Note: the PDK is modified. The flow below ran on IHP SG13G2 with a modified .lib file, in which the cells' delays, pin capacitances and power were randomly rescaled. The results are therefore not those of the original IHP SG13G2. The other PDK files (.lef, .gds, wire RC) are unchanged.

<file path="src/rtl/weight_fold_ctrl_if.sv">
// Bundle of the streaming load, sample/weight and RAM-port signals of weight_fold_ctrl.
// The controller uses the slave modport; the host/RAM side uses master.
interface weight_fold_ctrl_if #(
  parameter int AW = 12,
  parameter int DW = 14
) ();

  logic          cfg_start;
  logic          run_en;
  logic [DW-1:0] ld_data;
  logic          ld_valid;
  logic          ld_ready;
  logic          ld_done;
  logic          smp_valid;
  logic [DW-1:0] wt_data;
  logic          wt_valid;
  logic          wt_last;
  logic          busy;
  logic          drop_err;
  logic [AW-1:0] ram_w_addr;
  logic [DW-1:0] ram_w_data;
  logic          ram_w_en;
  logic [AW-1:0] ram_r_addr;
  logic [DW-1:0] ram_r_data;

  modport slave (
    input  cfg_start, run_en, ld_data, ld_valid, smp_valid, ram_r_data,
    output ld_ready, ld_done, wt_data, wt_valid, wt_last, busy, drop_err,
           ram_w_addr, ram_w_data, ram_w_en, ram_r_addr
  );

  modport master (
    output cfg_start, run_en, ld_data, ld_valid, smp_valid, ram_r_data,
    input  ld_ready, ld_done, wt_data, wt_valid, wt_last, busy, drop_err,
           ram_w_addr, ram_w_data, ram_w_en, ram_r_addr
  );

endinterface

</file>
<file path="src/rtl/weight_fold_ctrl.sv">
// Weight-fold RAM controller: streams coefficient loads into the RAM and sequences
// folded reads over a symmetric 2*DEPTH-tap window, keeping loads and readout exclusive.
module weight_fold_ctrl #(
  parameter int AW     = 12,
  parameter int DW     = 14,
  parameter int RD_LAT = 2
) (
  input  logic                clk_i,
  input  logic                rst_ni,
  weight_fold_ctrl_if.slave   bus_io
);

  localparam logic [AW:0]   K_LAST  = {(AW+1){1'b1}};
  localparam logic [AW-1:0] WA_LAST = {AW{1'b1}};

  typedef enum logic [1:0] {
    IDLE = 2'd0,
    RUN  = 2'd1,
    LOAD = 2'd2
  } state_e;

  state_e        state_q, state_d;
  logic [AW:0]   winIdx_q, winIdx_d;
  logic [AW-1:0] wrAddr_q, wrAddr_d;
  logic          pend_q, pend_d;
  logic          dropErr_q, dropErr_d;

  logic          wEn_q;
  logic [AW-1:0] wAddr_q;
  logic [DW-1:0] wData_q;
  logic          ldDone_q;
  logic [AW-1:0] rAddr_q;
  logic [RD_LAT:0] vldPipe_q;
  logic [RD_LAT:0] lastPipe_q;

  logic          issue;
  logic          accept;
  logic          enterLoad;
  logic          dropSmp;
  logic          issueLast;
  logic [AW-1:0] foldAddr;

  // The upper half of the window mirrors the lower half: 2*DEPTH-1-k is the bitwise
  // inverse of k's low AW bits when the top bit is set.
  assign foldAddr  = winIdx_q[AW] ? ~winIdx_q[AW-1:0] : winIdx_q[AW-1:0];
  assign issueLast = issue && (winIdx_q == K_LAST);

  always_comb begin
    state_d   = state_q;
    winIdx_d  = winIdx_q;
    wrAddr_d  = wrAddr_q;
    issue     = 1'b0;
    accept    = 1'b0;
    enterLoad = 1'b0;
    dropSmp   = 1'b0;

    unique case (state_q)
      IDLE: begin
        if (pend_q || bus_io.cfg_start) begin
          state_d   = LOAD;
          enterLoad = 1'b1;
          dropSmp   = bus_io.smp_valid;
        end else if (bus_io.smp_valid && bus_io.run_en) begin
          issue    = 1'b1;
          winIdx_d = winIdx_q + 1'b1;
          state_d  = RUN;
        end
      end
      RUN: begin
        if (bus_io.smp_valid) begin
          issue    = 1'b1;
          winIdx_d = winIdx_q + 1'b1;
          if (winIdx_q == K_LAST) begin
            if (pend_q || bus_io.cfg_start) begin
              state_d   = LOAD;
              enterLoad = 1'b1;
            end else begin
              state_d = IDLE;
            end
          end
        end
      end
      LOAD: begin
        dropSmp = bus_io.smp_valid;
        if (bus_io.ld_valid) begin
          accept   = 1'b1;
          wrAddr_d = wrAddr_q + 1'b1;
          if (wrAddr_q == WA_LAST) begin
            state_d = IDLE;
          end
        end
      end
      default: begin
        state_d = IDLE;
      end
    endcase

    if (enterLoad) begin
      wrAddr_d = '0;
    end
  end

  // A cfg_start that itself causes LOAD entry is consumed, not left pending.
  assign pend_d    = enterLoad ? 1'b0 : (pend_q | bus_io.cfg_start);
  assign dropErr_d = (dropErr_q & ~enterLoad) | dropSmp;

  always_ff @(posedge clk_i or negedge rst_ni) begin
    if (!rst_ni) begin
      state_q   <= IDLE;
      winIdx_q  <= '0;
      wrAddr_q  <= '0;
      pend_q    <= 1'b0;
      dropErr_q <= 1'b0;
    end else begin
      state_q   <= state_d;
      winIdx_q  <= winIdx_d;
      wrAddr_q  <= wrAddr_d;
      pend_q    <= pend_d;
      dropErr_q <= dropErr_d;
    end
  end

  always_ff @(posedge clk_i or negedge rst_ni) begin
    if (!rst_ni) begin
      wEn_q    <= 1'b0;
      wAddr_q  <= '0;
      wData_q  <= '0;
      ldDone_q <= 1'b0;
    end else begin
      wEn_q    <= accept;
      ldDone_q <= accept && (wrAddr_q == WA_LAST);
      if (accept) begin
        wAddr_q <= wrAddr_q;
        wData_q <= bus_io.ld_data;
      end
    end
  end

  // Valid/last ride alongside the RAM's address register and read latency.
  always_ff @(posedge clk_i or negedge rst_ni) begin
    if (!rst_ni) begin
      rAddr_q    <= '0;
      vldPipe_q  <= '0;
      lastPipe_q <= '0;
    end else begin
      if (issue) begin
        rAddr_q <= foldAddr;
      end
      vldPipe_q  <= {vldPipe_q[RD_LAT-1:0], issue};
      lastPipe_q <= {lastPipe_q[RD_LAT-1:0], issueLast};
    end
  end

  assign bus_io.ld_ready   = (state_q == LOAD);
  assign bus_io.ld_done    = ldDone_q;
  assign bus_io.busy       = (state_q == LOAD) | pend_q;
  assign bus_io.drop_err   = dropErr_q;
  assign bus_io.ram_w_en   = wEn_q;
  assign bus_io.ram_w_addr = wAddr_q;
  assign bus_io.ram_w_data = wData_q;
  assign bus_io.ram_r_addr = rAddr_q;
  assign bus_io.wt_valid   = vldPipe_q[RD_LAT];
  assign bus_io.wt_last    = vldPipe_q[RD_LAT] & lastPipe_q[RD_LAT];
  // Gating keeps wt_data at zero in reset and between weights, since RAM output is not reset.
  assign bus_io.wt_data    = vldPipe_q[RD_LAT] ? bus_io.ram_r_data : '0;

endmodule

</file>
<file path="src/flat_wrapper.sv">
// flat-port wrapper written by rule: the top's interface ports become plain ports
module weight_fold_ctrl_flat 
#(
  parameter int AW     = 12,
  parameter int DW     = 14,
  parameter int RD_LAT = 2
)
  (clk_i, rst_ni, bus_io_cfg_start, bus_io_run_en, bus_io_ld_data, bus_io_ld_valid, bus_io_smp_valid, bus_io_ram_r_data, bus_io_ld_ready, bus_io_ld_done, bus_io_wt_data, bus_io_wt_valid, bus_io_wt_last, bus_io_busy, bus_io_drop_err, bus_io_ram_w_addr, bus_io_ram_w_data, bus_io_ram_w_en, bus_io_ram_r_addr);
  weight_fold_ctrl_if #(.AW(AW), .DW(DW)) bus_io_i ();
  input  logic clk_i;
  input  logic rst_ni;
  input wire logic [$bits(bus_io_i.cfg_start)-1:0] bus_io_cfg_start;
  input wire logic [$bits(bus_io_i.run_en)-1:0] bus_io_run_en;
  input wire logic [$bits(bus_io_i.ld_data)-1:0] bus_io_ld_data;
  input wire logic [$bits(bus_io_i.ld_valid)-1:0] bus_io_ld_valid;
  input wire logic [$bits(bus_io_i.smp_valid)-1:0] bus_io_smp_valid;
  input wire logic [$bits(bus_io_i.ram_r_data)-1:0] bus_io_ram_r_data;
  output wire logic [$bits(bus_io_i.ld_ready)-1:0] bus_io_ld_ready;
  output wire logic [$bits(bus_io_i.ld_done)-1:0] bus_io_ld_done;
  output wire logic [$bits(bus_io_i.wt_data)-1:0] bus_io_wt_data;
  output wire logic [$bits(bus_io_i.wt_valid)-1:0] bus_io_wt_valid;
  output wire logic [$bits(bus_io_i.wt_last)-1:0] bus_io_wt_last;
  output wire logic [$bits(bus_io_i.busy)-1:0] bus_io_busy;
  output wire logic [$bits(bus_io_i.drop_err)-1:0] bus_io_drop_err;
  output wire logic [$bits(bus_io_i.ram_w_addr)-1:0] bus_io_ram_w_addr;
  output wire logic [$bits(bus_io_i.ram_w_data)-1:0] bus_io_ram_w_data;
  output wire logic [$bits(bus_io_i.ram_w_en)-1:0] bus_io_ram_w_en;
  output wire logic [$bits(bus_io_i.ram_r_addr)-1:0] bus_io_ram_r_addr;
  assign bus_io_i.cfg_start = bus_io_cfg_start;
  assign bus_io_i.run_en = bus_io_run_en;
  assign bus_io_i.ld_data = bus_io_ld_data;
  assign bus_io_i.ld_valid = bus_io_ld_valid;
  assign bus_io_i.smp_valid = bus_io_smp_valid;
  assign bus_io_i.ram_r_data = bus_io_ram_r_data;
  assign bus_io_ld_ready = bus_io_i.ld_ready;
  assign bus_io_ld_done = bus_io_i.ld_done;
  assign bus_io_wt_data = bus_io_i.wt_data;
  assign bus_io_wt_valid = bus_io_i.wt_valid;
  assign bus_io_wt_last = bus_io_i.wt_last;
  assign bus_io_busy = bus_io_i.busy;
  assign bus_io_drop_err = bus_io_i.drop_err;
  assign bus_io_ram_w_addr = bus_io_i.ram_w_addr;
  assign bus_io_ram_w_data = bus_io_i.ram_w_data;
  assign bus_io_ram_w_en = bus_io_i.ram_w_en;
  assign bus_io_ram_r_addr = bus_io_i.ram_r_addr;
  weight_fold_ctrl #(.AW(AW), .DW(DW), .RD_LAT(RD_LAT)) u_core (.clk_i(clk_i), .rst_ni(rst_ni), .bus_io(bus_io_i));
endmodule
</file>
<file path="config.mk">
export PLATFORM = ihp-sg13g2
export DESIGN_NAME = weight_fold_ctrl_flat
export DESIGN_NICKNAME = d
export VERILOG_FILES = /design/src/rtl/weight_fold_ctrl_if.sv /design/src/rtl/weight_fold_ctrl.sv /design/src/flat_wrapper.sv
export SDC_FILE = /design/constraint.sdc
export NUM_CORES = 1
export LEC_CHECK = 0
export BUFFER_PORTS_ARGS = -buffer_cell sg13g2_buf_2
export CORE_MARGIN = 30
export CORE_UTILIZATION = 58
export CTS_BUF_LIST = sg13g2_buf_8
export DETAILED_ROUTE_END_ITERATION = 10
export LIB_FILES = /design/modified/sg13g2_stdcell_typ_1p20V_25C.lib
export PLACE_DENSITY = 0.93
export SLEW_MARGIN = 20
export SYNTH_ARGS = -nofsm -noshare
export SYNTH_HDL_FRONTEND = slang
export SYNTH_SLANG_ARGS = --single-unit
</file>
<file path="constraint.sdc">
create_clock -name clk_i -period 3.6 [get_ports clk_i]
set_clock_uncertainty 0.15 [all_clocks]
set_input_delay 0.36 -clock clk_i [delete_from_list [all_inputs] [get_ports clk_i]]
set_output_delay 0.36 -clock clk_i [all_outputs]
set_load 0.03 [all_outputs]
</file>
<file path="ihp-sg13g2_excerpts/config.mk">
# From ihp-sg13g2/config.mk (excerpt)
# The design's config.mk overrides what is set with ?=.
export DONT_USE_CELLS += \
sg13g2_lgcp_1 \
sg13g2_sighold \
sg13g2_slgcp_1 \
sg13g2_dfrbp_2
export CORE_MARGIN ?= 17.5
export PLACE_DENSITY ?= 0.65
export MIN_ROUTING_LAYER    ?= Metal2
export MAX_ROUTING_LAYER    ?= Metal5
</file>
<file path="ihp-sg13g2_excerpts/tech.lef">
# From ihp-sg13g2/lef/sg13g2_tech.lef (excerpt)
LAYER Metal1
  TYPE ROUTING ;
  DIRECTION HORIZONTAL ;
  PITCH 0.42 ;
  WIDTH 0.16 ;
END Metal1
LAYER Metal2
  TYPE ROUTING ;
  DIRECTION VERTICAL ;
  PITCH 0.48 ;
  WIDTH 0.20 ;
END Metal2
LAYER Metal3
  TYPE ROUTING ;
  DIRECTION HORIZONTAL ;
  PITCH 0.42 ;
  WIDTH 0.20 ;
END Metal3
LAYER Metal4
  TYPE ROUTING ;
  DIRECTION VERTICAL ;
  PITCH 0.48 ;
  WIDTH 0.20 ;
END Metal4
LAYER Metal5
  TYPE ROUTING ;
  DIRECTION HORIZONTAL ;
  PITCH 0.42 ;
  WIDTH 0.20 ;
END Metal5
# From ihp-sg13g2/lef/sg13g2_stdcell.lef (excerpt)
SITE CoreSite
  CLASS CORE ;
  SIZE 0.48 BY 3.78 ;
END CoreSite
</file>
<file path="ihp-sg13g2_excerpts/setRC.tcl">
# From ihp-sg13g2/setRC.tcl (excerpt)
# Resistance in kohm and capacitance in pF, per um of wire. Final timing uses extracted values instead.
set_layer_rc -layer Metal2 -resistance 2.53519E-03 -capacitance 1.69121E-04
set_layer_rc -layer Metal3 -resistance 1.54329E-03 -capacitance 1.82832E-04
set_layer_rc -layer Metal4 -resistance 6.31424E-04 -capacitance 1.66454E-04
set_layer_rc -layer Metal5 -resistance 6.84051E-04 -capacitance 8.57431E-05
set_wire_rc -signal -resistance 2.07259E-03 -capacitance 1.73072E-04
set_wire_rc -clock -resistance 2.48603E-03 -capacitance 1.44812E-04
</file>
<file path="ihp-sg13g2_excerpts/modified/cells.lib">
/* modified .lib: these are not the original PDK's values */
/* Excerpt of the modified library that the flow read. It holds, for a selection of cell families,
   the type with the most total area after synthesis (run 1). It also covers part of the worst setup
   path after synthesis (run 1). Some of that path's arcs have their delay table, with only the
   index points near the path's slews and loads. Of an arc's conditions, only those that set its
   delay on the path are kept. The other tables are samples, cut to their first index points. Other
   cells, attributes and tables are omitted. */
/* /design/modified/sg13g2_stdcell_typ_1p20V_25C.lib (modified) */
library (sg13g2_stdcell_typ_1p20V_25C) {
  delay_model : table_lookup;
  capacitive_load_unit (1,pf);
  leakage_power_unit : "1pW";
  time_unit : "1ns";
  voltage_unit : "1V";
  input_threshold_pct_fall : 50;
  input_threshold_pct_rise : 50;
  nom_voltage : 1.2;
  output_threshold_pct_fall : 50;
  output_threshold_pct_rise : 50;
  slew_lower_threshold_pct_fall : 20;
  slew_lower_threshold_pct_rise : 20;
  slew_upper_threshold_pct_fall : 80;
  slew_upper_threshold_pct_rise : 80;
  power_lut_template (POWER_7x7ds1) {
    variable_1 : input_transition_time;
    variable_2 : total_output_net_capacitance;
  }
  lu_table_template (TIMING_DELAY_7x7ds1) {
    variable_1 : input_net_transition;
    variable_2 : total_output_net_capacitance;
  }
  power_lut_template (passive_POWER_7x1ds1) {
    variable_1 : input_transition_time;
  }
  cell (sg13g2_a21oi_1) {
    area : 9.072;
    cell_leakage_power : 62.9624;
    pin (Y) {
      direction : "output";
      function : "!((A1*A2)+B1)";
      timing () {
        related_pin : "A2";
        timing_sense : negative_unate;
        timing_type : combinational;
        cell_fall (TIMING_DELAY_7x7ds1) {
          index_1 ("0.0186, 0.0966, 0.174");
          index_2 ("0.001, 0.0234");
          values ( \
            "0.0550953, 0.174186", \
            "0.0913818, 0.221235", \
            "0.115234, 0.261983" \
          );
        }
      }
    }
    pin (A1) {
      direction : "input";
      capacitance : 0.00295364;
    }
    pin (A2) {
      direction : "input";
      capacitance : 0.0029885;
    }
    pin (B1) {
      direction : "input";
      capacitance : 0.00282072;
    }
  }
  cell (sg13g2_and2_1) {
    area : 9.072;
    cell_leakage_power : 155.499;
    pin (X) {
      direction : "output";
      function : "(A*B)";
      timing () {
        related_pin : "A";
        timing_sense : positive_unate;
        timing_type : combinational;
        cell_rise (TIMING_DELAY_7x7ds1) {
          index_1 ("0.0186, 0.0966");
          index_2 ("0.001, 0.0234, 0.039");
          values ( \
            "0.0994462, 0.202623, 0.268178", \
            "0.147731, 0.252368, 0.317808" \
          );
        }
      }
    }
    pin (A) {
      direction : "input";
      capacitance : 0.00269511;
    }
    pin (B) {
      direction : "input";
      capacitance : 0.00268829;
    }
  }
  cell (sg13g2_buf_1) {
    area : 7.2576;
    cell_leakage_power : 110.317;
    pin (X) {
      direction : "output";
      function : "A";
      timing () {
        related_pin : "A";
        timing_sense : positive_unate;
        timing_type : combinational;
        cell_rise (TIMING_DELAY_7x7ds1) {
          index_1 ("0.0186, 0.0966");
          index_2 ("0.001, 0.0234, 0.039");
          values ( \
            "0.0506949, 0.117621, 0.162069", \
            "0.0846338, 0.152213, 0.196733" \
          );
        }
      }
    }
    pin (A) {
      direction : "input";
      capacitance : 0.00203705;
    }
  }
  cell (sg13g2_dfrbpq_1) {
    area : 48.9888;
    cell_leakage_power : 520.726;
    pin (Q) {
      direction : "output";
      function : "IQ";
      timing () {
        related_pin : "CLK";
        timing_sense : non_unate;
        timing_type : rising_edge;
        cell_rise (TIMING_DELAY_7x7ds1) {
          index_1 ("0.0186, 0.0966, 0.174");
          index_2 ("0.001, 0.0234");
          values ( \
            "0.142244, 0.201616", \
            "0.176434, 0.236329", \
            "0.199792, 0.259578" \
          );
        }
      }
    }
    pin (CLK) {
      direction : "input";
      capacitance : 0.00249271;
      internal_power () {
        rise_power (passive_POWER_7x1ds1) {
          index_1 ("0.0186, 0.0966");
          values ( \
            "0.0134771, 0.0130058" \
          );
        }
      }
    }
    pin (D) {
      direction : "input";
      capacitance : 0.00127766;
    }
    pin (RESET_B) {
      direction : "input";
      capacitance : 0.00457799;
    }
    ff (IQ,IQN) {
      clear : "RESET_B'";
      clocked_on : "CLK";
      next_state : "D";
    }
  }
  cell (sg13g2_inv_1) {
    area : 5.4432;
    cell_leakage_power : 37.8019;
    pin (Y) {
      direction : "output";
      function : "!(A)";
      timing () {
        related_pin : "A";
        timing_sense : negative_unate;
        timing_type : combinational;
        cell_rise (TIMING_DELAY_7x7ds1) {
          index_1 ("0.0186, 0.0966");
          index_2 ("0.001, 0.0234, 0.039");
          values ( \
            "0.0310527, 0.128194, 0.193487", \
            "0.0601484, 0.192342, 0.260236" \
          );
        }
      }
    }
    pin (A) {
      direction : "input";
      capacitance : 0.00278143;
    }
  }
  cell (sg13g2_mux2_1) {
    area : 18.144;
    cell_leakage_power : 147.803;
    pin (X) {
      direction : "output";
      function : "(!S*A0)+(S*A1)";
      timing () {
        related_pin : "A0";
        timing_sense : positive_unate;
        timing_type : combinational;
        cell_rise (TIMING_DELAY_7x7ds1) {
          index_1 ("0.0186, 0.0966, 0.174");
          index_2 ("0.001, 0.0234");
          values ( \
            "0.0839835, 0.159055", \
            "0.121735, 0.19716", \
            "0.147425, 0.2238" \
          );
        }
      }
      internal_power () {
        related_pin : "S";
        rise_power (POWER_7x7ds1) {
          index_1 ("0.0186, 0.0966, 0.174");
          index_2 ("0.001, 0.0234");
          values ( \
            "0.00780602, 0.00813334", \
            "0.00772747, 0.00803819", \
            "0.00770064, 0.00795047" \
          );
        }
      }
    }
    pin (A0) {
      direction : "input";
      capacitance : 0.00275274;
    }
    pin (A1) {
      direction : "input";
      capacitance : 0.00285576;
    }
    pin (S) {
      direction : "input";
      capacitance : 0.00499981;
    }
  }
  cell (sg13g2_nand3_1) {
    area : 9.072;
    cell_leakage_power : 72.3634;
    pin (Y) {
      direction : "output";
      function : "!(A*B*C)";
    }
    pin (A) {
      direction : "input";
      capacitance : 0.00311015;
    }
    pin (B) {
      direction : "input";
      capacitance : 0.00325025;
    }
    pin (C) {
      direction : "input";
      capacitance : 0.0032175;
    }
  }
  cell (sg13g2_nand4_1) {
    area : 10.8864;
    pin (Y) {
      direction : "output";
      function : "!(A*B*C*D)";
      timing () {
        related_pin : "D";
        timing_sense : negative_unate;
        timing_type : combinational;
        cell_fall (TIMING_DELAY_7x7ds1) {
          index_1 ("0.0966, 0.174, 0.3294");
          index_2 ("0.001, 0.0234, 0.039");
          values ( \
            "0.107706, 0.287085, 0.408766", \
            "0.125235, 0.310302, 0.432515", \
            "0.150965, 0.350475, 0.475761" \
          );
        }
      }
    }
    pin (A) {
      direction : "input";
      capacitance : 0.00310071;
    }
    pin (B) {
      direction : "input";
      capacitance : 0.00325117;
    }
    pin (C) {
      direction : "input";
      capacitance : 0.0032714;
    }
    pin (D) {
      direction : "input";
      capacitance : 0.00323929;
    }
  }
  cell (sg13g2_nor2_1) {
    area : 7.2576;
    cell_leakage_power : 42.291;
    pin (Y) {
      direction : "output";
      function : "!(A+B)";
      timing () {
        related_pin : "B";
        timing_sense : negative_unate;
        timing_type : combinational;
        cell_rise (TIMING_DELAY_7x7ds1) {
          index_1 ("0.0186, 0.0966, 0.174");
          index_2 ("0.001, 0.0234, 0.039");
          values ( \
            "0.0336715, 0.15949, 0.245078", \
            "0.0554024, 0.193029, 0.278712", \
            "0.0671405, 0.224627, 0.311533" \
          );
        }
      }
    }
    pin (A) {
      direction : "input";
      capacitance : 0.00255417;
    }
    pin (B) {
      direction : "input";
      capacitance : 0.00245201;
    }
  }
  cell (sg13g2_nor4_2) {
    area : 21.7728;
    pin (Y) {
      direction : "output";
      function : "!(A+B+C+D)";
      timing () {
        related_pin : "B";
        timing_sense : negative_unate;
        timing_type : combinational;
        cell_rise (TIMING_DELAY_7x7ds1) {
          index_1 ("0.0186, 0.0966, 0.174");
          index_2 ("0.001, 0.0468");
          values ( \
            "0.101082, 0.362149", \
            "0.125183, 0.387513", \
            "0.14087, 0.407685" \
          );
        }
      }
    }
    pin (A) {
      direction : "input";
      capacitance : 0.00483746;
    }
    pin (B) {
      direction : "input";
      capacitance : 0.00480241;
    }
    pin (C) {
      direction : "input";
      capacitance : 0.00476453;
    }
    pin (D) {
      direction : "input";
      capacitance : 0.00464853;
    }
  }
  cell (sg13g2_o21ai_1) {
    area : 9.072;
    cell_leakage_power : 82.316;
    pin (Y) {
      direction : "output";
      function : "!((A1+A2)*B1)";
      timing () {
        related_pin : "A1";
        timing_sense : negative_unate;
        timing_type : combinational;
        cell_rise (TIMING_DELAY_7x7ds1) {
          index_1 ("0.0186, 0.0966");
          index_2 ("0.001, 0.0234, 0.039");
          values ( \
            "0.114299, 0.382402, 0.565983", \
            "0.163046, 0.437815, 0.621879" \
          );
        }
      }
    }
    pin (A1) {
      direction : "input";
      capacitance : 0.0032704;
    }
    pin (A2) {
      direction : "input";
      capacitance : 0.00324038;
    }
    pin (B1) {
      direction : "input";
      capacitance : 0.00311334;
    }
  }
  cell (sg13g2_or3_1) {
    area : 12.7008;
    cell_leakage_power : 71.9346;
    pin (X) {
      direction : "output";
      function : "(A+B+C)";
      timing () {
        related_pin : "A";
        timing_sense : positive_unate;
        timing_type : combinational;
        cell_rise (TIMING_DELAY_7x7ds1) {
          index_1 ("0.0186, 0.0966");
          index_2 ("0.001, 0.0234");
          values ( \
            "0.0619741, 0.126909", \
            "0.101224, 0.166538" \
          );
        }
      }
    }
    pin (A) {
      direction : "input";
      capacitance : 0.00230886;
    }
    pin (B) {
      direction : "input";
      capacitance : 0.00224959;
    }
    pin (C) {
      direction : "input";
      capacitance : 0.00213874;
    }
  }
  cell (sg13g2_xnor2_1) {
    area : 14.5152;
    cell_leakage_power : 107.122;
    pin (Y) {
      direction : "output";
      function : "!(A^B)";
      timing () {
        related_pin : "B";
        timing_sense : positive_unate;
        timing_type : combinational;
        when : "A";
        cell_fall (TIMING_DELAY_7x7ds1) {
          index_1 ("0.0186, 0.0966, 0.174");
          index_2 ("0.001, 0.0234");
          values ( \
            "0.0928025, 0.210515", \
            "0.134106, 0.254931", \
            "0.160925, 0.283243" \
          );
        }
      }
      internal_power () {
        related_pin : "B";
        rise_power (POWER_7x7ds1) {
          index_1 ("0.0186, 0.0966, 0.174");
          index_2 ("0.001, 0.0234");
          values ( \
            "0.00803421, 0.00800082", \
            "0.00769364, 0.00785287", \
            "0.00769928, 0.00786695" \
          );
        }
      }
    }
    pin (A) {
      direction : "input";
      capacitance : 0.00455365;
    }
    pin (B) {
      direction : "input";
      capacitance : 0.00412153;
    }
  }
}
</file>
The following results are with the modified .lib, not the original.
* The excerpt's cells in the synthesized netlist (run 1)
** Cells by type
- dfrbpq_1 :: number 75, area of all instances 3674.2 µm²
- mux2_1 :: number 24, area of all instances 435.5 µm²
- xnor2_1 :: number 25, area of all instances 362.9 µm²
- nor2_1 :: number 35, area of all instances 254.0 µm²
- and2_1 :: number 16, area of all instances 145.2 µm²
- a21oi_1 :: number 14, area of all instances 127.0 µm²
- nand3_1 :: number 10, area of all instances 90.7 µm²
- nand4_1 :: number 8, area of all instances 87.1 µm²
- buf_1 :: number 5, area of all instances 36.3 µm²
- inv_1 :: number 5, area of all instances 27.2 µm²
- o21ai_1 :: number 3, area of all instances 27.2 µm²
- nor4_2 :: number 1, area of all instances 21.8 µm²
- or3_1 :: number 1, area of all instances 12.7 µm²
- other types (13) :: number 41, area of all instances 460.9 µm²
- total :: number 263, area of all instances 5762.5 µm²

* Worst setup path after synthesis (run 1), arc by arc
No wires, ideal clock.
** Launch
- Kind :: input port to flip-flop
- Input arrival :: 0.3600 ns
** Arc by arc
- nor2_1 :: arc B to Y, edges fall to rise, input slew 0.0000 ns, output load 0.0169 pF, cell delay 0.1156 ns
- a21oi_1 :: arc A2 to Y, edges rise to fall, input slew 0.1470 ns, output load 0.0148 pF, cell delay 0.1940 ns
- nor4_2 :: arc B to Y, edges fall to rise, input slew 0.1450 ns, output load 0.0162 pF, cell delay 0.2231 ns
- nand4_1 :: arc D to Y, edges rise to fall, input slew 0.1921 ns, output load 0.0041 pF, cell delay 0.1541 ns
- xnor2_1 :: arc B to Y, edges fall to fall, input slew 0.0918 ns, output load 0.0013 pF, cell delay 0.1331 ns
** End of the path
- Data arrival time :: 1.1799 ns
- Data required time :: 3.3296 ns
- Setup slack :: 2.1498 ns

The following results are with the modified .lib, not the original.
==> metrics, run 1 <==
outcome=complete, but fails checks; violated checks=fanout limit; initial antenna violation count=0; Hold Vio Cnt, Final=0; WP buf/inv=1; Worst Max-Slew Pin Slew=0.314 ns; CTS tree=done; area of the multi-input gates=1970 um^2; fmax=585 MHz; Final Max Slew Viols=0; post-synthesis sequential area ratio=63.8%; wire per inst=29.7 um; Setup Buffers After CTS=0; proportion of layout cells with a drive suffix above 1=28.9%; max-fanout violation count=1; vias in the first global route=2392; total congestion overflow=0; pwr dens=355 nW/um^2; RSZ-0062 raised after global routing=false; Final HPWL DP=9310 um; clock-pin slew on the worst setup and hold paths=0.03 ns; Antenna Violating Nets Remaining=0; CTS Buf Count=17; internal power=2.05 mW; switching share of power=18.8%; synthesized flop and latch total=75; Relative slew margins=87.5%; die area=25500 um^2; final WL=11600 um; CP max FO=8; Slowest-stage cell, CP=and2_2; clock sink count=75; Flop pwr share=66.6%; global-route wire length before repair=17400 um; drt pass-1 iters=4; register area=3670 um^2; Worst VDD drop=3970 uV; Layout fillers=384; Max clock buf depth=2; Syn Nets=297; CP Capture Type=register; Avg Inst Size Synth=21.9 um^2; GPL Wtd Cong=0.619; arrival time worst endpoint=1.67 ns; Iteration-0 DRC Markers=132; Core Area=9770 um^2; Die X=160 um; TNS Setup=0 ns; top-area cell type share of the netlist area=63.8%; synth warn=1; Tot GR Track Use=6.19%; Root Buffer=buf_8; Mapped Cells=263; commonest non-fill, non-tap cell in the layout=buf_2; post-CTS sizing=0; # diodes=0; Comb pwr share=13.9%; largest net degree at the start of global routing=17; minimum clock period=1.71 ns; Synth Cell Area=5760 um^2; crit path cell chain=nand4_1 -> or3_1 -> o21ai_1 -> and2_2 -> buf_1 -> nor2_1; slowest stage delay, CP=0.33 ns; Yosys cell types=26; die height=160 um; Top FF cell, synth=dfrbpq_1; CTS Hold Bufs=0; clock share of power=19.5%; worst min-delay path category=reg -> reg; Synth area leaders=dfrbpq_1 64%, mux2_1 7.6%, xnor2_1 6.3%; PortBufs=92; most frequent cells in the layout=92 x buf_2, 75 x dfrbpq_1, 35 x nor2_1; Nets=422; num tapcells=0; Required @ worst endpoint=3.56 ns; max-cap viol count=0; DR vias=2317; critical path launch point type=register; num rows=26; Synth area leader=dfrbpq_1; Lkg Pwr=154 nW; Initial Util=59.0%; NetSw=0.475 mW; H-tree levels=4; Clock Latency Late Sink=0.22 ns; DRC viols=0; P&R area growth vs syn=23.3%; vias per cell=5.93; delay-heaviest family, CP=simple AND/OR/NAND/NOR gates; period utilization=47.5%; fin util=72.8%; IO Pins=93; endpoints failing setup=0; Setup CP Type=reg -> reg
-- stage by stage --
step | setup slack [ns] | cell area [um^2] | power (mW) | instances | hold WS [ns]
floorplan | 2.15 | 5760 | 1.90 | 263 | 0.0162
global placement | 1.91 | 6680 | 2.03 | 369 | 0.0173
detailed placement | 1.77 | 6680 | 2.05 | 369 | 0.0168
CTS | 1.90 | 7110 | 2.54 | 391 | 0.0236
global route | 1.74 | 7110 | 2.61 | 391 | 0.0264
finish | 1.89 | 7110 | 2.52 | 391 | 0.0240
-- per-layer routing --
layer   wire, um  track usage (%)  up-vias
Metal4       208           0.0523        0
Metal1         -                -     1203
Metal5         0                0        -
Metal2      5950             15.1     1062
Metal3      5460             10.2       52
-- layout make-up --
class	count	area share (%)
Clock inverter	5	0.383
Clock buffer	17	5.64
Multi-Input combinational cell	174	27.8
Timing Repair Buffer	115	14.1
Sequential cell	75	51.7
Inverter	5	0.383
-- final timing paths --
| kind | startpoint | end | slack [ns] | cells past startpoint |
|---|---|---|---|---|
| setup / recovery | u_core.winIdx_q[5]$_DFFE_PN0P_ | u_core.wrAddr_q[9]$_DFFE_PN0P_ | 1.89 | 6 |
| hold / removal | u_core.vldPipe_q[0]$_DFF_PN0_ | u_core.vldPipe_q[1]$_DFF_PN0_ | 0.02 | 0 |
| setup reg to reg | u_core.winIdx_q[5]$_DFFE_PN0P_ | u_core.wrAddr_q[9]$_DFFE_PN0P_ | 1.89 | 6 |
| hold reg to reg | u_core.vldPipe_q[0]$_DFF_PN0_ | u_core.vldPipe_q[1]$_DFF_PN0_ | 0.02 | 0 |
| max in group asynchronous | rst_ni | u_core.bus_io.ram_r_addr[8]$_DFFE_PN0P_ | 2.31 | 5 |
| min in group asynchronous | rst_ni | u_core.bus_io.ram_r_addr[11]$_DFFE_PN0P_ | 0.17 | 1 |
-- worst register-to-register path, stage delays in order (launching register included) --
cell      delay [ns]
dfrbpq_1        0.23
nand4_1         0.21
or3_1           0.17
o21ai_1         0.26
and2_2          0.33
buf_1           0.18
nor2_1          0.07
-- synthesized netlist by cell type, types with 6 or more instances --
cell / instances
xnor2_1: 25
a21oi_1: 14
nand2_1: 9
nand4_1: 8
nand3_1: 10
nor3_1: 6
xor2_1: 12
and2_1: 16
dfrbpq_1: 75
nor2_1: 35
mux2_1: 24
-- flip-flops by register name, indices dropped and copies added (netlist names) --
name                      flops
u_core.bus_io.ram_w_data     14
u_core.winIdx_q              13
u_core.bus_io.ram_r_addr     12
u_core.bus_io.ram_w_addr     12
u_core.wrAddr_q              12
u_core.lastPipe_q             3
u_core.vldPipe_q              3
u_core.state_q                2
u_core.bus_io.drop_err        1
u_core.bus_io.ld_done         1
u_core.bus_io.ram_w_en        1
u_core.pend_q                 1
-- cells by family after synthesis --
kind of cell | synth area share (%)
buffers and inverters | 1.98
AND/OR/NAND/NOR | 14.2
AO/OA/AOI/OAI | 3.15
XOR/XNOR | 9.32
flip-flops | 63.8
multiplexers | 7.56
-- power by group through the flow --
stage          combinational (mW)  clock (mW)  sequential, mW
4_1_cts                     0.360       0.502            1.68
5_1_grt                     0.386       0.531            1.69
3_3_place_gp                0.346           0            1.69
6_report                    0.350       0.493            1.68
2_1_floorplan               0.119           0            1.78
3_5_place_dp                0.359           0            1.69
No activity file was read; power rests on OpenSTA's default activity.
==> inputs of run 2 (changes only) <==
- ABC_AREA: unset -> 1
- CORE_UTILIZATION: 58 -> 54
- PLACE_DENSITY: 0.93 -> 0.87
- clock period: 3.6 -> 1.6 ns (I/O delays scaled with it)
The following results are with the modified .lib, not the original.
==> metrics, run 2 <==
outcome=complete, but fails checks; violated checks=fanout limit; Reg-to-Reg Start=u_core.state_q[0]$_DFFE_PN0P_; die area=26900 um^2; internal power=4.97 mW; crit path cell chain=dlygate4sd3_1 -> buf_2 -> nor2_2 -> inv_2 -> nor3_2 -> nor2_2 -> nor3_2 -> nand3_1 -> inv_1 -> nor2_1 -> nor2_2; total congestion overflow=0; post-synthesis sequential area ratio=62.8%; commonest non-fill, non-tap cell in the layout=buf_2; Comb pwr share=19.0%; Worst Max-Slew Pin Slew=0.254 ns; worst min-delay path category=reg -> reg; Synth area leaders=dfrbpq_1 63%, nor2_1 6.8%, mux2_1 5.9%; R2R setup slack=0.27 ns; most frequent cells in the layout=92 x buf_2, 75 x dfrbpq_1, 55 x nor2_1; CTS tree=done; placed cell area=6780 um^2; final instance area=7470 um^2; num rows=27; CP most frequent cell=nor2_2; Final HPWL DP=9530 um; Worst VDD drop=8390 uV; IO Pins=93; die height=164 um; main combinational cell family by area after synthesis=simple AND/OR/NAND/NOR gates; Die X=164 um; CP max FO=5; post-synthesis compound-gate area fraction=3.85%; endpoints failing setup=0; final WL=12500 um; vias in the first global route=2579; Core Area=10600 um^2; Hold Vio Cnt, Final=0; period utilization=90.7%; synthesized flop and latch total=75; Nets=479; DRC viols=0; CTS Buf Count=17; # diodes=0; top-area cell type share of the netlist area=62.8%; Lkg Pwr=170 nW; global-route wire length before repair=18100 um; slowest stage delay, CP=0.36 ns; Hold EP=u_core.lastPipe_q[2]$_DFF_PN0_; Synth area leader=dfrbpq_1; clock share of power=17.7%; DR vias=2523; Post-synth top cells=75 x dfrbpq_1, 55 x nor2_1, 22 x inv_1, 21 x nor2b_1, 20 x a21oi_1; max-cap viol count=0; vias per cell=5.63; Top FF cell, synth=dfrbpq_1; TNS Setup=0 ns; clock-pin slew on the worst setup and hold paths=0.03 ns; Mapped Cells=302; Iteration-0 DRC Markers=121; switching share of power=21.6%; Initial Util=55.3%; pwr dens=848 nW/um^2; CP Capture Type=register; Slowest-stage cell, CP=dlygate4sd3_1; Final Max Slew Viols=0; Power Total=6.34 mW; initial antenna violation count=0; Synth Cell Area=5850 um^2; NetSw=1.37 mW; Yosys cell types=24; wire per inst=28.0 um; RSZ-0062 raised after global routing=false; Flop pwr share=63.3%; largest net degree at the start of global routing=17; max-fanout violation count=1; Syn Nets=336; Clock Latency Late Sink=0.22 ns; Tot GR Track Use=6.26%; max reg flops=14; reg2reg path depth=6; num tapcells=0; P&R area growth vs syn=27.8%; Setup Buffers After CTS=0; clock sink count=75; H-tree levels=4; Antenna Violating Nets Remaining=0; most numerous cell in the Yosys netlist=dfrbpq_1; arrival time worst endpoint=1.42 ns; xor/xnor cell area share of the yosys netlist=3.97%; Avg Inst Size Synth=19.4 um^2; HP Start=u_core.lastPipe_q[1]$_DFF_PN0_; drt pass-1 iters=4; proportion of layout cells with a drive suffix above 1=28.3%; Max clock buf depth=2; fmax=689 MHz; Relative slew margins=89.9%; PortBufs=92; simple-gate portion of the synthesized area=19.5%; synth warn=1; RR Endpoint=u_core.bus_io.ram_w_data[6]$_DFFE_PN0P_; Root Buffer=buf_8; mux contribution to synthesized area=5.89%; GPL Wtd Cong=0.626; critical path launch point type=input port; minimum clock period=1.45 ns; Hold Path Depth=0; Setup CP Type=in -> reg; Required @ worst endpoint=1.57 ns
run 2: cell count changes in the layout (fill, tap and decap cells not counted), sizes merged, moves of 6 or more:
cell         before  now
xnor2            25   13
nand2             9   17
nor2b             2   22
nor2             35   60
xor2             12    3
inv              10   31
a21oi            14   20
dlygate4sd3       0   16
nor3              6   22
and2             18    0
nand3            10    4
run 2: worst max-delay path, delay by kind of cell:
kind | cells | cell delay, ns
buffers and inverters | 4 | 0.62
AND/OR/NAND/NOR | 7 | 0.64
run 2: worst max path at each step:
| stage | cells after the start | from | slack (ns) | end |
|---|---|---|---|---|
| after floorplan | 9 | u_core.state_q[0]$_DFFE_PN0P_ | 0.48 | u_core.wrAddr_q[10]$_DFFE_PN0P_ |
| after detailed placement | 6 | u_core.state_q[0]$_DFFE_PN0P_ | 0.28 | u_core.bus_io.ram_w_data[7]$_DFFE_PN0P_ |
| after global placement | 8 | u_core.winIdx_q[9]$_DFFE_PN0P_ | 0.33 | u_core.wrAddr_q[1]$_DFFE_PN0P_ |
| final | 11 | bus_io_cfg_start | 0.15 | u_core.winIdx_q[11]$_DFFE_PN0P_ |
| after global routing | 11 | bus_io_cfg_start | 0.05 | u_core.winIdx_q[11]$_DFFE_PN0P_ |
| after CTS | 11 | bus_io_cfg_start | 0.17 | u_core.winIdx_q[11]$_DFFE_PN0P_ |
run 2: kinds of logic after synthesis:
| kind of cell | Yosys count |
|---|---|
| buffers and inverters | 35 |
| and+or+nand+nor | 133 |
| AOI/OAI and AO/OA | 24 |
| muxes | 19 |
| DFF | 75 |
| xor gates and xnor gates | 16 |
run 2: through the flow:
step	std cells	utilization [%]	setup WS, ns	hold WS (ns)
finish	448	70.6	0.150	0.0274
detailed placement	410	64.1	0.278	0.0209
global placement	410	64.1	0.326	0.0178
CTS	447	70.5	0.165	0.00200
global route	448	70.6	0.0494	0.0173
floorplan	302	-	0.479	0.0162
run 2: routing by layer:
layer / GRT usage (%) / routed length [um]
Metal4: 0 / 90
Metal2: 15.9 / 6610
Metal5: 0 / 0
Metal3: 9.82 / 5830
run 2: what timing repair did:
action | CTS | global route
endpoints found under the hold margin | 17 | 1
resized for setup | 0 | 0
hold buffers | 15 | 1
run 2: power groups by stage:
stage | Sequential [mW] | Combinational (mW) | Clock (mW)
after floorplan | 4.32 | 0.441 | 0
after global placement | 4.03 | 1.16 | 0
after detailed placement | 4.03 | 1.19 | 0
after CTS | 4.01 | 1.22 | 1.13
after global routing | 4.05 | 1.31 | 1.20
final | 4.01 | 1.21 | 1.12
run 2: layout make-up:
type / instances / area [um^2]
sequential: 75 / 3670
fill: 471 / 3110
clock buffer: 17 / 401
inverter: 26 / 149
timing repair buffer: 133 / 1280
clock inverter: 5 / 27.2
multi-input combinational: 192 / 1950
==> inputs of run 3 (changes only) <==
- CORE_ASPECT_RATIO: unset -> 1.25
- CTS_CLUSTER_DIAMETER: unset -> 150
The following results are with the modified .lib, not the original.
==> metrics, run 3 (same netlist as run 2, synthesis figures left out) <==
clock-pin slew on the worst setup and hold paths=0.03 ns; WP buf/inv=4; final WL=12700 um; Power Total=6.33 mW; crit path cell chain=dlygate4sd3_1 -> buf_2 -> nor2_2 -> inv_2 -> nor3_2 -> nor2_2 -> nor3_2 -> nand3_1 -> buf_1 -> nor3_2 -> nor2_1; num rows=30; initial antenna violation count=0; max-cap viol count=0; Final HPWL DP=9720 um; H-tree levels=4; max reg flops=14; drt pass-1 iters=4; pwr dens=847 nW/um^2; Iteration-0 DRC Markers=111; Metal3 routed WL=5130 um; post-CTS sizing=0; highest metal layer with signal wires=Metal5; PortBufs=92; Slowest-stage cell, CP=dlygate4sd3_1; Metal2 Wirelength=7380 um; commonest non-fill, non-tap cell in the layout=buf_2; fmax=667 MHz; worst min-delay path category=in -> async; Clock Latency Late Sink=0.23 ns; minimum clock period=1.50 ns; arrival time worst endpoint=1.47 ns; wire per inst=28.3 um; Root Buffer=buf_8; CTS Buf Count=17; fin util=71.1%; delay-heaviest family, CP=simple AND/OR/NAND/NOR gates; DRC viols=0; Metal4 wire length=174 um; CP Capture Type=register; RSZ-0062 raised after global routing=false; internal power=4.96 mW; vias per cell=5.59; Antenna Violating Nets Remaining=0; critical path launch point type=input port; vias in the first global route=2613; Core Area=10500 um^2; num tapcells=0; Comb pwr share=18.8%; Max clock buf depth=2; violated checks=fanout limit; IO Pins=93; die area=27000 um^2; global-route wire length before repair=19100 um; outcome=complete, but fails checks; dpl cells=410; GPL Wtd Cong=0.589; Worst Max-Slew Pin Slew=0.221 ns; NetSw=1.36 mW; CP max FO=5; # diodes=0; slowest stage delay, CP=0.38 ns; Initial Util=55.7%; total congestion overflow=0; DR vias=2503; Nets=479; Relative slew margins=91.2%; most frequent cells in the layout=93 x buf_2, 75 x dfrbpq_1, 55 x nor2_1; die height=176 um; TNS Setup=0 ns; Layout fillers=442; Die X=153 um; P&R area growth vs syn=27.6%; Lkg Pwr=169 nW; Hold Vio Cnt, Final=0; period utilization=93.7%; proportion of layout cells with a drive suffix above 1=28.6%; max-fanout violation count=1; largest net degree at the start of global routing=17; CP most frequent cell=nor3_2; Final Max Slew Viols=0; Required @ worst endpoint=1.57 ns; Worst VDD drop=6440 uV; final std cells w/o fill=448; clock sink count=75; endpoints failing setup=0; Tot GR Track Use=6.58%; CTS tree=done; switching share of power=21.5%; Setup CP Type=in -> reg; clock share of power=17.7%; Flop pwr share=63.5%
==> run 3: cell types whose count changed in the layout (fill, tap and decap cells not counted) <==
cell           change
buf_2              +1
dlygate4sd3_1      -1
==> run 3: per-layer routing <==
layer,up-vias,track usage (%)
Metal2,1132,18.0
Metal4,2,0.0505
Metal3,39,9.32
Metal5,-,0
Metal1,1330,-
==> run 3: power groups by stage <==
stage	sequential, mW	combinational, mW	clock (mW)
3_5_place_dp	4.04	1.19	0
4_1_cts	4.02	1.21	1.14
6_report	4.01	1.19	1.12
2_1_floorplan	4.32	0.441	0
3_3_place_gp	4.02	1.15	0
5_1_grt	4.06	1.30	1.22
==> run 3: through the flow <==
stage / hold slack, ns / cell area (um^2) / setup slack (ns)
global route: 0.00334 / 7470 / 0.00300
CTS: 0.0132 / 7460 / 0.0959
global placement: 0.0163 / 6790 / 0.309
floorplan: 0.0162 / 5850 / 0.479
finish: 0.00871 / 7470 / 0.101
detailed placement: 0.0168 / 6790 / 0.285
==> run 3: path summary, 6_finish.rpt <==
check | cells after the start | to | start | slack (ns)
setup / recovery | 11 | u_core.winIdx_q[12]$_DFFE_PN0P_ | bus_io_cfg_start | 0.10
hold / removal | 1 | u_core.bus_io.drop_err$_DFF_PN0_ | rst_ni | 0.009
setup reg to reg | 6 | u_core.bus_io.ram_w_data[9]$_DFFE_PN0P_ | u_core.state_q[0]$_DFFE_PN0P_ | 0.28
hold reg to reg | 0 | u_core.vldPipe_q[1]$_DFF_PN0_ | u_core.vldPipe_q[0]$_DFF_PN0_ | 0.02
max in group asynchronous | 3 | u_core.bus_io.ram_w_data[13]$_DFFE_PN0P_ | rst_ni | 0.82
min in group clk_i | 0 | u_core.vldPipe_q[1]$_DFF_PN0_ | u_core.vldPipe_q[0]$_DFF_PN0_ | 0.02
==> run 3: final cells by class <==
cell class              instances  area, um^2  area share [%]
multi-input cells             192        1950            26.1
clock buffers                  17         401            5.37
inverters                      26         149            1.99
clock inverters                 5        27.2           0.365
repair buffers                133        1270            17.0
flip-flops and latches         75        3670            49.2
==> run 3: what timing repair did <==
action                                  in CTS  in global routing
endpoints found under the setup margin       0                  1
hold endpoints to repair                    15                  0
setup buffers                                0                  1
hold buffers                                15                  0
